**src/rtl/arb_pkg.sv**
```systemverilog
// Shared types and constants for the 16-requester round-robin arbiter.
package arb_pkg;

    localparam int ARB_N     = 16;
    localparam int ARB_IDX_W = 4;

    // Arbiter FSM: waiting for a request, or holding a locked grant.
    typedef enum logic {
        ARB_IDLE  = 1'b0,
        ARB_GRANT = 1'b1
    } arb_state_t;

    // Modulo-16 increment used to advance the priority pointer past a winner.
    function automatic logic [ARB_IDX_W-1:0] idx_inc(input logic [ARB_IDX_W-1:0] v);
        return v + {{(ARB_IDX_W-1){1'b0}}, 1'b1};
    endfunction

endpackage

```
**src/rtl/rr_pick_16.sv**
```systemverilog
// Combinational rotating-priority picker: returns the first set request
// at or above ptr, wrapping from 15 back to 0.
module rr_pick_16
    import arb_pkg::*;
(
    input  logic [ARB_N-1:0]     req,
    input  logic [ARB_IDX_W-1:0] ptr,
    output logic [ARB_IDX_W-1:0] idx,
    output logic                 found
);

    logic [2*ARB_N-1:0]   req_dbl;
    logic [ARB_N-1:0]     req_rot;
    logic [ARB_N-1:0]     lower_clear;
    logic [ARB_N-1:0]     first_hot;
    logic [ARB_IDX_W-1:0] rot_idx;

    // Rotate right by ptr so the pointer's requester lands at bit 0.
    assign req_dbl = {req, req} >> ptr;
    assign req_rot = req_dbl[ARB_N-1:0];

    // Fixed-priority find-first: bit gi wins only if every lower bit is clear.
    assign lower_clear[0] = 1'b1;
    genvar gi;
    generate
        for (gi = 1; gi < ARB_N; gi++) begin : g_lower
            assign lower_clear[gi] = lower_clear[gi-1] & ~req_rot[gi-1];
        end
        for (gi = 0; gi < ARB_N; gi++) begin : g_first
            assign first_hot[gi] = req_rot[gi] & lower_clear[gi];
        end
    endgenerate

    // Encode the one-hot winner in the rotated frame.
    always_comb begin
        rot_idx = '0;
        for (int i = 0; i < ARB_N; i++) begin
            if (first_hot[i]) begin
                rot_idx = ARB_IDX_W'(i);
            end
        end
    end

    // Un-rotate: adding ptr back is naturally modulo 16 in a 4-bit sum.
    assign idx   = rot_idx + ptr;
    assign found = |req;

endmodule

```
**src/rtl/rr_arbiter_16.sv**
```systemverilog
// Sixteen-requester round-robin arbiter. Picks one request, locks it until
// acknowledged, and presents the winner as a registered binary index.
module rr_arbiter_16
    import arb_pkg::*;
#(
    parameter logic [3:0] RESET_PTR = 4'd0
)
(
    input  logic        clk,
    input  logic        rst_n,
    input  logic [15:0] req,
    input  logic        grant_ack,
    output logic [3:0]  grant_idx,
    output logic        grant_valid,
    output logic        busy_any
);

    arb_state_t           state_reg, state_next;
    logic [ARB_IDX_W-1:0] ptr_reg, ptr_next;
    logic [ARB_IDX_W-1:0] grant_idx_reg, grant_idx_next;
    logic                 grant_valid_reg, grant_valid_next;
    logic [ARB_IDX_W-1:0] pick_idx;
    logic                 pick_found;

    rr_pick_16 u_pick (
        .req   (req),
        .ptr   (ptr_reg),
        .idx   (pick_idx),
        .found (pick_found)
    );

    // State, pointer and output registers; reset abandons any pending grant.
    always_ff @(posedge clk) begin
        if (!rst_n) begin
            state_reg       <= ARB_IDLE;
            ptr_reg         <= RESET_PTR;
            grant_idx_reg   <= '0;
            grant_valid_reg <= 1'b0;
        end else begin
            state_reg       <= state_next;
            ptr_reg         <= ptr_next;
            grant_idx_reg   <= grant_idx_next;
            grant_valid_reg <= grant_valid_next;
        end
    end

    // Next-state logic: the pointer only moves when a grant is acknowledged,
    // and acks seen while idle are ignored.
    always_comb begin
        state_next       = state_reg;
        ptr_next         = ptr_reg;
        grant_idx_next   = grant_idx_reg;
        grant_valid_next = grant_valid_reg;
        unique case (state_reg)
            ARB_IDLE: begin
                grant_valid_next = 1'b0;
                if (pick_found) begin
                    grant_idx_next   = pick_idx;
                    grant_valid_next = 1'b1;
                    state_next       = ARB_GRANT;
                end
            end
            ARB_GRANT: begin
                if (grant_ack) begin
                    grant_valid_next = 1'b0;
                    ptr_next         = idx_inc(grant_idx_reg);
                    state_next       = ARB_IDLE;
                end
            end
            default: begin
                state_next       = ARB_IDLE;
                grant_valid_next = 1'b0;
            end
        endcase
    end

    assign grant_idx   = grant_idx_reg;
    assign grant_valid = grant_valid_reg;
    assign busy_any    = |req;

endmodule

```
**config.mk**
```make
export PLATFORM = ihp-sg13g2
export DESIGN_NAME = rr_arbiter_16
export DESIGN_NICKNAME = d
export VERILOG_FILES = /design/src/rtl/arb_pkg.sv /design/src/rtl/rr_pick_16.sv /design/src/rtl/rr_arbiter_16.sv
export SDC_FILE = /design/constraint.sdc
export NUM_CORES = 1
export LEC_CHECK = 0
export BUFFER_PORTS_ARGS = -buffer_cell sg13g2_buf_4
export CORE_MARGIN = 20
export CORE_UTILIZATION = 67
export DETAILED_ROUTE_END_ITERATION = 7
export GPL_ROUTABILITY_DRIVEN = 1
export GPL_TIMING_DRIVEN = 0
export PLACE_DENSITY = 0.95
export SLEW_MARGIN = 20
export SYNTH_ARGS = -nofsm -noshare
export SYNTH_HDL_FRONTEND = slang
export SYNTH_SLANG_ARGS = --single-unit
```
**constraint.sdc**
```tcl
create_clock -name clk -period 4.8 [get_ports clk]
set_clock_uncertainty 0.1 [all_clocks]
set_input_delay 0.72 -clock clk [delete_from_list [all_inputs] [get_ports clk]]
set_output_delay 0.72 -clock clk [all_outputs]
set_load 0.1 [all_outputs]
```
==> results.py, run 1 <==
metrics = {
    "worst_setup_path": {
        "crit_required_ps": 4750,
        "critPathLaunchType": "flop",
        "cp-startpoint": "ptr_reg[3]",
        "cp_max_fo": 8,
        "rrSetupSlack_ps": 2030,
        "criticalPathCategory": "flop to flop",
        "r2r_start": "ptr_reg[3]",
        "crit_arrival_ps": 2720,
        "worstSetupEndpointType": "flop",
    },
    "cells_and_area": {
        "drive_gt1_share_pct": 13.9,
        "mostFrequentLayoutCell": "buf_1",
        "diodes": 0,
        "nets": 317,
        "final_cells": 296,
        "finish.utilization_pct": 81.3,
        "final_cell_mix": "buf_1 (27), mux4_1 (25), buf_4 (25)",
        "syn2layout_area_growth_pct": 14.8,
    },
    "logic_synthesis": {
        "synth_area_sq_um": 3830,
        "synth_comb_area_leader": "multiplexers",
        "synth_top_area_share_pct": 24.9,
        "avgSynthCellArea_sq_um": 15.8,
        "yosysWarnings": 1,
        "yosys.area_share.simple_pct": 26.6,
        "yosys-mux-area-fraction_pct": 36.8,
        "synth_top_cell_by_area": "mux4_1",
        "seq_area_frac_synth_pct": 12.8,
        "netlist_instances": 242,
        "synth.area.top_cells": "mux4_1 (25%), dfrbpq_1 (13%), mux2_1 (11%)",
        "synth_compound_area_share_pct": 11.9,
        "synth-seq-cells": 10,
        "yosys.area_share.xor_xnor_pct": 1.89,
        "synth_cell_types": 34,
    },
    "hold_path": {
        "worstHoldStart": "grant_valid",
        "hp-class": "flop to flop",
    },
    "floorplanning": {
        "coreArea_sq_um": 5410,
        "start_util_pct": 70.8,
        "die_w_um": 116,
        "pin_count": 25,
        "die_area_sq_um": 13400,
        "tap_cells": 0,
        "die_y_um": 116,
        "row_count": 19,
    },
    "clock_tree": {
        "cts_buffer_depth": 2,
        "postCtsHoldBufs": 0,
        "path_clk_slew_ps": 40,
        "cts_sinks": 10,
        "numCtsBuffers": 3,
        "h-tree-depth": 1,
        "insertion_delay_ps": 170,
        "cts_root_buffer": "buf_4",
        "cts_tree": "built",
        "post-cts-setup-buffers": 0,
        "cts.repair.resized": 0,
    },
    "timing": {
        "drv_fanout": 0,
        "post-route-min-period_ps": 2770,
        "fmax_ghz": 0.361,
        "setup_slack_ps": 2030,
        "hold_viol": 0,
        "relSlewSlack_pct": 84.3,
        "slew_violations": 0,
        "tightest_slew_ps": 394,
        "setup_tns_ps": 0,
        "rsz0062_at_grt": "no",
        "fin_crit_sh_pct": 57.7,
        "setup_viol": 0,
    },
    "global_routing": {
        "grt-ovfl-total": 0,
        "grt_max_degree": 9,
        "grt_antenna_before_repair": 0,
        "grt_pass1_wl_um": 15200,
        "grt_pass1_vias": 2164,
        "track_usage_pct": 9.90,
    },
    "route": {
        "dr.first_iter.drc_count": 386,
        "vias": 2392,
        "antenna_left": 0,
        "route.detailed.drc": 0,
        "via_per_inst": 8.08,
        "wire_per_inst_um": 32.9,
        "wl_um": 9730,
        "drt_first_pass_iters": 5,
    },
    "status": {
        "status": "finished, final reports clean",
    },
    "job": {
        "maxCapViolations": 0,
    },
    "power_and_ir_drop": {
        "p_leak_nw": 106,
        "finalPower_mw": 0.362,
        "powerDensity_nw_per_um2": 82.3,
        "peakVddDrop_mv": 1.00,
    },
    "placed_design": {
        "portBuffers": 21,
        "hpwl_um": 7950,
        "post-place-ws_ps": 2020,
        "place.gp.congestion": 0.520,
        "dp_cells": 293,
    },
}
power breakdown:
part           switching [mW]  internal, mW  total (mW)
clock network          0.0189        0.0229      0.0419
registers             0.00429         0.120       0.124
logic                  0.0995        0.0962       0.196
total                   0.123         0.239       0.362
Yosys cell counts:
master	n
mux4_1	25
mux2_1	23
nor2_1	19
nand2_1	18
a21oi_1	11
o21ai_1	11
dfrbpq_1	10
nor2b_1	10
or3_1	10
nand3_1	9
a22oi_1	8
nand2b_1	8
and2_1	7
inv_1	7
nor4_1	7
a221oi_1	6
and3_1	6
buf_1	6
buf_8	5
nand3b_1	4
nand4_1	4
nor3_1	4
xnor2_1	4
a21o_1	3
buf_16	3
buf_2	3
a21oi_2	2
mux2_2	2
or2_1	2
a21o_2	1
and4_1	1
buf_4	1
tiehi	1
xor2_1	1
final cells by class:
cell class | instances | area (sq um)
buffer | 18 | 339
clock buffer | 3 | 43.5
fill | 182 | 1010
inverter | 7 | 38.1
multi-input combinational | 206 | 2960
sequential | 10 | 490
tie | 10 | 72.6
timing repair buffer | 42 | 457
worst paths after layout:
path,endpoint,cells after the start
setup reg to reg,grant_idx[2],15
setup / recovery,grant_idx[2],15
hold reg to reg,grant_valid,2
hold / removal,grant_valid,2
metal layers:
| layer | track usage (%) | vias up | routed length, um |
|---|---|---|---|
| Metal1 | - | 1059 | - |
| Metal4 | 0.775 | 4 | 1480 |
| Metal5 | 0 | - | 5 |
| Metal3 | 12.4 | 233 | 3570 |
| Metal2 | 28.7 | 1096 | 4680 |
critical path: stages, from the launching register on:
cell      delay, ps
dfrbpq_1        200
buf_8           100
buf_8            70
buf_1           240
buf_8           150
buf_1           230
mux4_1          250
mux2_1          160
nand2b_1        100
a221oi_1        180
o21ai_1         100
a22oi_1         130
nand4_1         210
a21oi_1         170
mux2_1          200
a21oi_2          60
cells by family after synthesis:
| logic type | after synthesis |
|---|---|
| and+or+nand+nor | 109 |
| other | 1 |
| xor gates and xnor gates | 5 |
| muxes | 50 |
| AOI/OAI and AO/OA | 42 |
| buffers and inverters | 25 |
| DFF | 10 |
metrics by stage:
step,instance area (sq um),hold slack [ps]
floorplan,3900,229
global placement,4200,197
detailed placement,4350,195
CTS,4400,208
global route,4400,240
finish,4400,211
Power figures use the tool's default switching activity.
==> run 2: changes to the inputs <==
--- a/config.mk
+++ b/config.mk
@@ -7,11 +7,11 @@
 export LEC_CHECK = 0
 export BUFFER_PORTS_ARGS = -buffer_cell sg13g2_buf_4
 export CORE_MARGIN = 20
-export CORE_UTILIZATION = 67
+export CORE_UTILIZATION = 56
 export DETAILED_ROUTE_END_ITERATION = 7
 export GPL_ROUTABILITY_DRIVEN = 1
 export GPL_TIMING_DRIVEN = 0
-export PLACE_DENSITY = 0.95
+export PLACE_DENSITY = 0.86
 export SLEW_MARGIN = 20
 export SYNTH_ARGS = -nofsm -noshare
 export SYNTH_HDL_FRONTEND = slang
==> constraint.sdc (replaced) <==
create_clock -name clk -period 2.2 [get_ports clk]
set_clock_uncertainty 0.1 [all_clocks]
set_input_delay 0.33 -clock clk [delete_from_list [all_inputs] [get_ports clk]]
set_output_delay 0.33 -clock clk [all_outputs]
set_load 0.1 [all_outputs]
==> run 2 against run 1 <==
The run now ends with negative setup slack unresolved. Power grew 140%. Setup slack lost 2100 ps. Global-route usage shrank 0.83 points. Non-clock buffer count grew 40. Sequential power grew 120%. Highest routed layer unchanged.
==> results.py, run 2 (same netlist as run 1, synthesis figures left out) <==
metrics = {
    "clock_tree": {
        "cts_tree": "built",
        "h-tree-depth": 1,
        "cts_buffer_depth": 2,
        "cts_root_buffer": "buf_4",
        "numCtsBuffers": 3,
        "path_clk_slew_ps": 40,
        "postCtsHoldBufs": 0,
        "insertion_delay_ps": 170,
        "cts_sinks": 10,
    },
    "cells_and_area": {
        "syn2layout_area_growth_pct": 33.5,
        "fin_area_sq_um": 5120,
        "finish.utilization_pct": 78.1,
        "drive_gt1_share_pct": 24.1,
        "diodes": 0,
        "nets": 357,
        "mostFrequentLayoutCell": "buf_1",
        "final_cell_mix": "buf_1 (42), buf_4 (29), mux4_1 (25)",
        "n_fill_cell": 224,
        "final_cells": 336,
    },
    "status": {
        "violations": "negative setup slack",
        "status": "finished with violations",
    },
    "route": {
        "wl_metal4_um": 1040,
        "wl_um": 10600,
        "route.detailed.drc": 0,
        "wire_per_inst_um": 31.6,
        "dr.first_iter.drc_count": 191,
        "wl_metal3_um": 4080,
        "via_per_inst": 7.38,
        "wl_metal2_um": 5460,
        "vias": 2478,
        "antenna_left": 0,
        "drt_first_pass_iters": 5,
    },
    "global_routing": {
        "track_usage_pct": 9.06,
        "grt-ovfl-total": 0,
        "grt_antenna_before_repair": 0,
        "grt_pass1_vias": 2312,
        "grt_pass1_wl_um": 15900,
        "grt.metal2_usage_pct": 25.4,
        "grt_max_degree": 9,
        "metal4_usage_pct": 0.649,
        "grt_most_used_layer": "Metal2",
        "use_metal3_pct": 12.0,
    },
    "timing": {
        "rsz0062_at_grt": "yes",
        "hold_viol": 0,
        "tightest_slew_ps": 277,
        "slew_violations": 0,
        "setup_slack_ps": -68.0,
        "drv_fanout": 0,
        "setup_viol": 3,
        "fmax_ghz": 0.441,
        "fin_crit_sh_pct": 103,
        "post-route-min-period_ps": 2270,
        "relSlewSlack_pct": 89.0,
    },
    "floorplanning": {
        "pin_count": 25,
        "start_util_pct": 58.5,
        "die_w_um": 123,
        "coreArea_sq_um": 6550,
        "die_y_um": 123,
        "row_count": 21,
        "die_area_sq_um": 15100,
        "tap_cells": 0,
    },
    "power_and_ir_drop": {
        "powerDensity_nw_per_um2": 171,
        "p_leak_nw": 150,
        "peakVddDrop_mv": 2.74,
    },
    "worst_setup_path": {
        "crit_top_cell": "buf_1",
        "critical_path.max_stage_delay_ps": 270,
        "crit_arrival_ps": 2210,
        "worstSetupEndpointType": "flop",
        "slowest_stage": "mux4_1",
        "critPathLaunchType": "flop",
        "cp_max_fo": 8,
        "criticalPathCategory": "flop to flop",
        "crit_required_ps": 2140,
        "critPathBufInv": 6,
        "critical-path-top-delay-family": "compound AO/OA/AOI/OAI gates",
        "worstPathCellList": "buf_8 -> buf_16 -> buf_16 -> mux4_1 -> mux2_2 -> buf_1 -> nor4_1 -> o21ai_1 -> nand2b_1 -> a21o_2 -> buf_1 -> a22oi_1 -> buf_1 -> a221oi_1 -> o21ai_1 -> nand4_1",
    },
    "placed_design": {
        "placed_area_sq_um": 4470,
        "place.gp.congestion": 0.501,
        "post-place-ws_ps": -600,
        "portBuffers": 21,
        "dp_cells": 293,
        "hpwl_um": 6900,
    },
    "job": {
        "maxCapViolations": 0,
    },
    "hold_path": {
        "hp-class": "input pin to flop",
    },
}
[run 2: cell types whose count changed in the layout (fill, tap and decap cells not counted), moves of 3 or more]
| cell | previous run | this run |
|---|---|---|
| buf_1 | 27 | 42 |
| buf_16 | 3 | 10 |
| buf_2 | 3 | 15 |
| buf_4 | 25 | 29 |
| mux2_1 | 23 | 20 |
| mux2_2 | 2 | 5 |
| nor4_1 | 7 | 3 |
| nor4_2 | 0 | 4 |
[run 2: routing by layer]
layer   up-vias  part of all wire [%]
Metal2     1157                    51
Metal5        -                  0.25
Metal1     1139                     -
Metal4        2                   9.8
Metal3      180                    38
[run 2: path summary, 6_finish.rpt]
check	depth (start not counted)	to	slack, ps	from
worst max-delay path	16	grant_idx[3]	-70	ptr_reg[0]
worst min-delay path	3	grant_idx[1]	230	rst_n
worst max register to register	16	grant_idx[3]	-70	ptr_reg[0]
worst min register to register	2	grant_valid	230	grant_valid
[run 2: cell type report]
| cell class | count | area (sq um) | share of cell area, % |
|---|---|---|---|
| buffer | 18 | 423 | 8.26 |
| clock buffer | 3 | 43.5 | 0.851 |
| inverter | 7 | 39.9 | 0.780 |
| multi-input combinational | 206 | 3030 | 59.3 |
| sequential | 10 | 492 | 9.61 |
| tie | 10 | 72.6 | 1.42 |
| timing repair buffer | 82 | 1010 | 19.8 |
[run 2: stage by stage]
| stage | power, mW | hold slack [ps] | setup TNS, ps |
|---|---|---|---|
| after floorplan | 0.589 | 239 | -31.6 |
| after global placement | 0.668 | 195 | 0 |
| after detailed placement | 0.688 | 192 | -2150 |
| after CTS | 0.825 | 203 | 0 |
| after global routing | 0.906 | 241 | -528 |
| final | 0.874 | 232 | -173 |
[run 2: worst min-delay path, cell delays in order]
cell and delay (ps):
buf_4 60, inv_1 40, nor3_1 40
[run 2: report_power, final]
group	internal, mW	total, mW	switching, mW
clock network	0.0500	0.0908	0.0407
logic	0.270	0.512	0.241
registers	0.262	0.272	0.00990
total	0.582	0.874	0.292
[run 2: what timing repair did]
| item | CTS | global route |
|---|---|---|
| gates resized for setup | 30 | 16 |
| setup buffers | 25 | 17 |
| pin swaps | 14 | 20 |
| endpoints found under the setup margin | 4 | 4 |
| cloned | 0 | 0 |
==> run 3: changes to the inputs <==
--- a/config.mk
+++ b/config.mk
@@ -11,7 +11,7 @@
 export DETAILED_ROUTE_END_ITERATION = 7
 export GPL_ROUTABILITY_DRIVEN = 1
 export GPL_TIMING_DRIVEN = 0
-export PLACE_DENSITY = 0.86
+export PLACE_DENSITY_LB_ADDON = 0.25
 export SLEW_MARGIN = 20
 export SYNTH_ARGS = -nofsm -noshare
 export SYNTH_HDL_FRONTEND = slang
==> run 3 against run 2 <==
Setup slack lost 12 ps. Non-clock buffer count fell by 6. Critical path type is now input pin to flop. Clock-buffer cell count did not move. Die area unchanged. Power fell by 2.1%. Clock power increased by 0.4%. Core utilization is 0.78 points lower. Final cell count decreased by 1.8%. Combinational power shrank 4%. The run still ends with negative setup slack unresolved. Worst hold slack got worse by 17 ps. Register-to-register slack barely moved.
==> results.py, run 3 (same netlist as run 1, synthesis figures left out) <==
metrics = {
    "global_routing": {
        "grt_max_degree": 9,
        "grt-ovfl-total": 0,
        "grt_pass1_wl_um": 15200,
        "grt_pass1_vias": 2272,
        "grt_antenna_before_repair": 0,
        "track_usage_pct": 8.57,
    },
    "timing": {
        "drv_fanout": 0,
        "slew_violations": 0,
        "setup_tns_ps": -189,
        "tightest_slew_ps": 223,
        "fin_crit_sh_pct": 104,
        "whs_ps": 215,
        "rsz0062_at_grt": "yes",
        "fmax_ghz": 0.439,
        "post-route-min-period_ps": 2280,
        "setup_viol": 3,
        "setup_slack_ps": -80.0,
        "hold_viol": 0,
        "relSlewSlack_pct": 91.1,
    },
    "cells_and_area": {
        "final_cell_mix": "buf_1 (38), buf_4 (28), mux4_1 (25)",
        "syn2layout_area_growth_pct": 32.2,
        "n_fill_cell": 280,
        "final_cells": 330,
        "mostFrequentLayoutCell": "buf_1",
        "drive_gt1_share_pct": 22.4,
        "nets": 351,
        "diodes": 0,
        "finish.utilization_pct": 77.3,
        "fin_area_sq_um": 5070,
    },
    "route": {
        "antenna_left": 0,
        "route.detailed.drc": 0,
        "drt_first_pass_iters": 4,
        "wl_um": 9690,
        "wire_per_inst_um": 29.4,
        "dr.first_iter.drc_count": 227,
        "via_per_inst": 7.10,
        "vias": 2344,
    },
    "floorplanning": {
        "pin_count": 25,
        "tap_cells": 0,
        "coreArea_sq_um": 6550,
        "start_util_pct": 58.5,
        "die_y_um": 123,
        "row_count": 21,
        "die_area_sq_um": 15100,
        "die_w_um": 123,
    },
    "worst_setup_path": {
        "worstPathCellList": "buf_4 -> buf_1 -> mux4_1 -> buf_1 -> mux2_2 -> buf_2 -> a22oi_1 -> nand3_1 -> nand3_1 -> a22oi_1 -> nand4_1 -> buf_1 -> a21oi_2 -> mux2_1 -> a21oi_2",
        "criticalPathCategory": "input pin to flop",
        "crit_arrival_ps": 2230,
        "critical-path-top-delay-family": "multiplexers",
        "critical_path.max_stage_delay_ps": 280,
        "worstSetupEndpointType": "flop",
        "cp_max_fo": 8,
        "crit_top_cell": "buf_1",
        "slowest_stage": "mux4_1",
        "critPathBufInv": 5,
        "crit_required_ps": 2150,
        "critPathLaunchType": "input pin",
    },
    "hold_path": {
        "hp-class": "flop to flop",
    },
    "placed_design": {
        "hpwl_um": 6890,
        "dp_cells": 293,
        "portBuffers": 21,
        "post-place-ws_ps": -432,
        "placed_area_sq_um": 4470,
        "place.gp.congestion": 0.504,
    },
    "clock_tree": {
        "numCtsBuffers": 3,
        "cts_root_buffer": "buf_4",
        "path_clk_slew_ps": 40,
        "cts_sinks": 10,
        "insertion_delay_ps": 170,
        "postCtsHoldBufs": 0,
        "h-tree-depth": 1,
        "cts_tree": "built",
        "cts_buffer_depth": 2,
    },
    "job": {
        "maxCapViolations": 0,
    },
    "status": {
        "status": "finished with violations",
        "violations": "negative setup slack",
    },
    "power_and_ir_drop": {
        "p_leak_nw": 138,
        "peakVddDrop_mv": 1.73,
        "finalPower_mw": 0.856,
        "powerDensity_nw_per_um2": 169,
    },
}
run 3: timing repair:
action / CTS / global route
setup buffers: 28 / 7
gates resized for setup: 34 / 6
pin swaps: 12 / 14
endpoints found under the setup margin: 4 / 4
run 3: per-layer routing:
layer	vias up	GRT usage [%]	wire length, um
Metal5	-	0	0
Metal4	0	0.0618	758
Metal3	128	11.8	3800
Metal2	1085	24.0	5130
Metal1	1131	-	-
run 3: tightest hold or removal path: stages (launching register included):
cell and delay, ps:
dfrbpq_1 180, nor2b_1 60, nor3_1 40
run 3: path summary, 6_finish.rpt:
check / start / endpoint / slack, ps / cells past startpoint
setup reg to reg: ptr_reg[0] / grant_idx[2] / -70 / 17
setup / recovery: req[8] / grant_idx[2] / -80 / 15
hold reg to reg: grant_valid / grant_valid / 220 / 2
hold / removal: grant_valid / grant_valid / 220 / 2
run 3: where the power goes:
group / total [mW] / switching [mW] / internal [mW]
clock: 0.0912 / 0.0411 / 0.0501
combinational: 0.494 / 0.230 / 0.263
sequential: 0.271 / 0.00930 / 0.262
run 3: area by class of cell:
class / instances / area, sq um / share of cell area [%]
Multi-Input combinational cell: 206 / 3020 / 59.6
Timing Repair Buffer: 76 / 954 / 18.8
Sequential cell: 10 / 490 / 9.67
Buffer: 18 / 445 / 8.78
Tie cell: 10 / 72.6 / 1.43
Clock buffer: 3 / 43.5 / 0.860
Inverter: 7 / 39.9 / 0.788
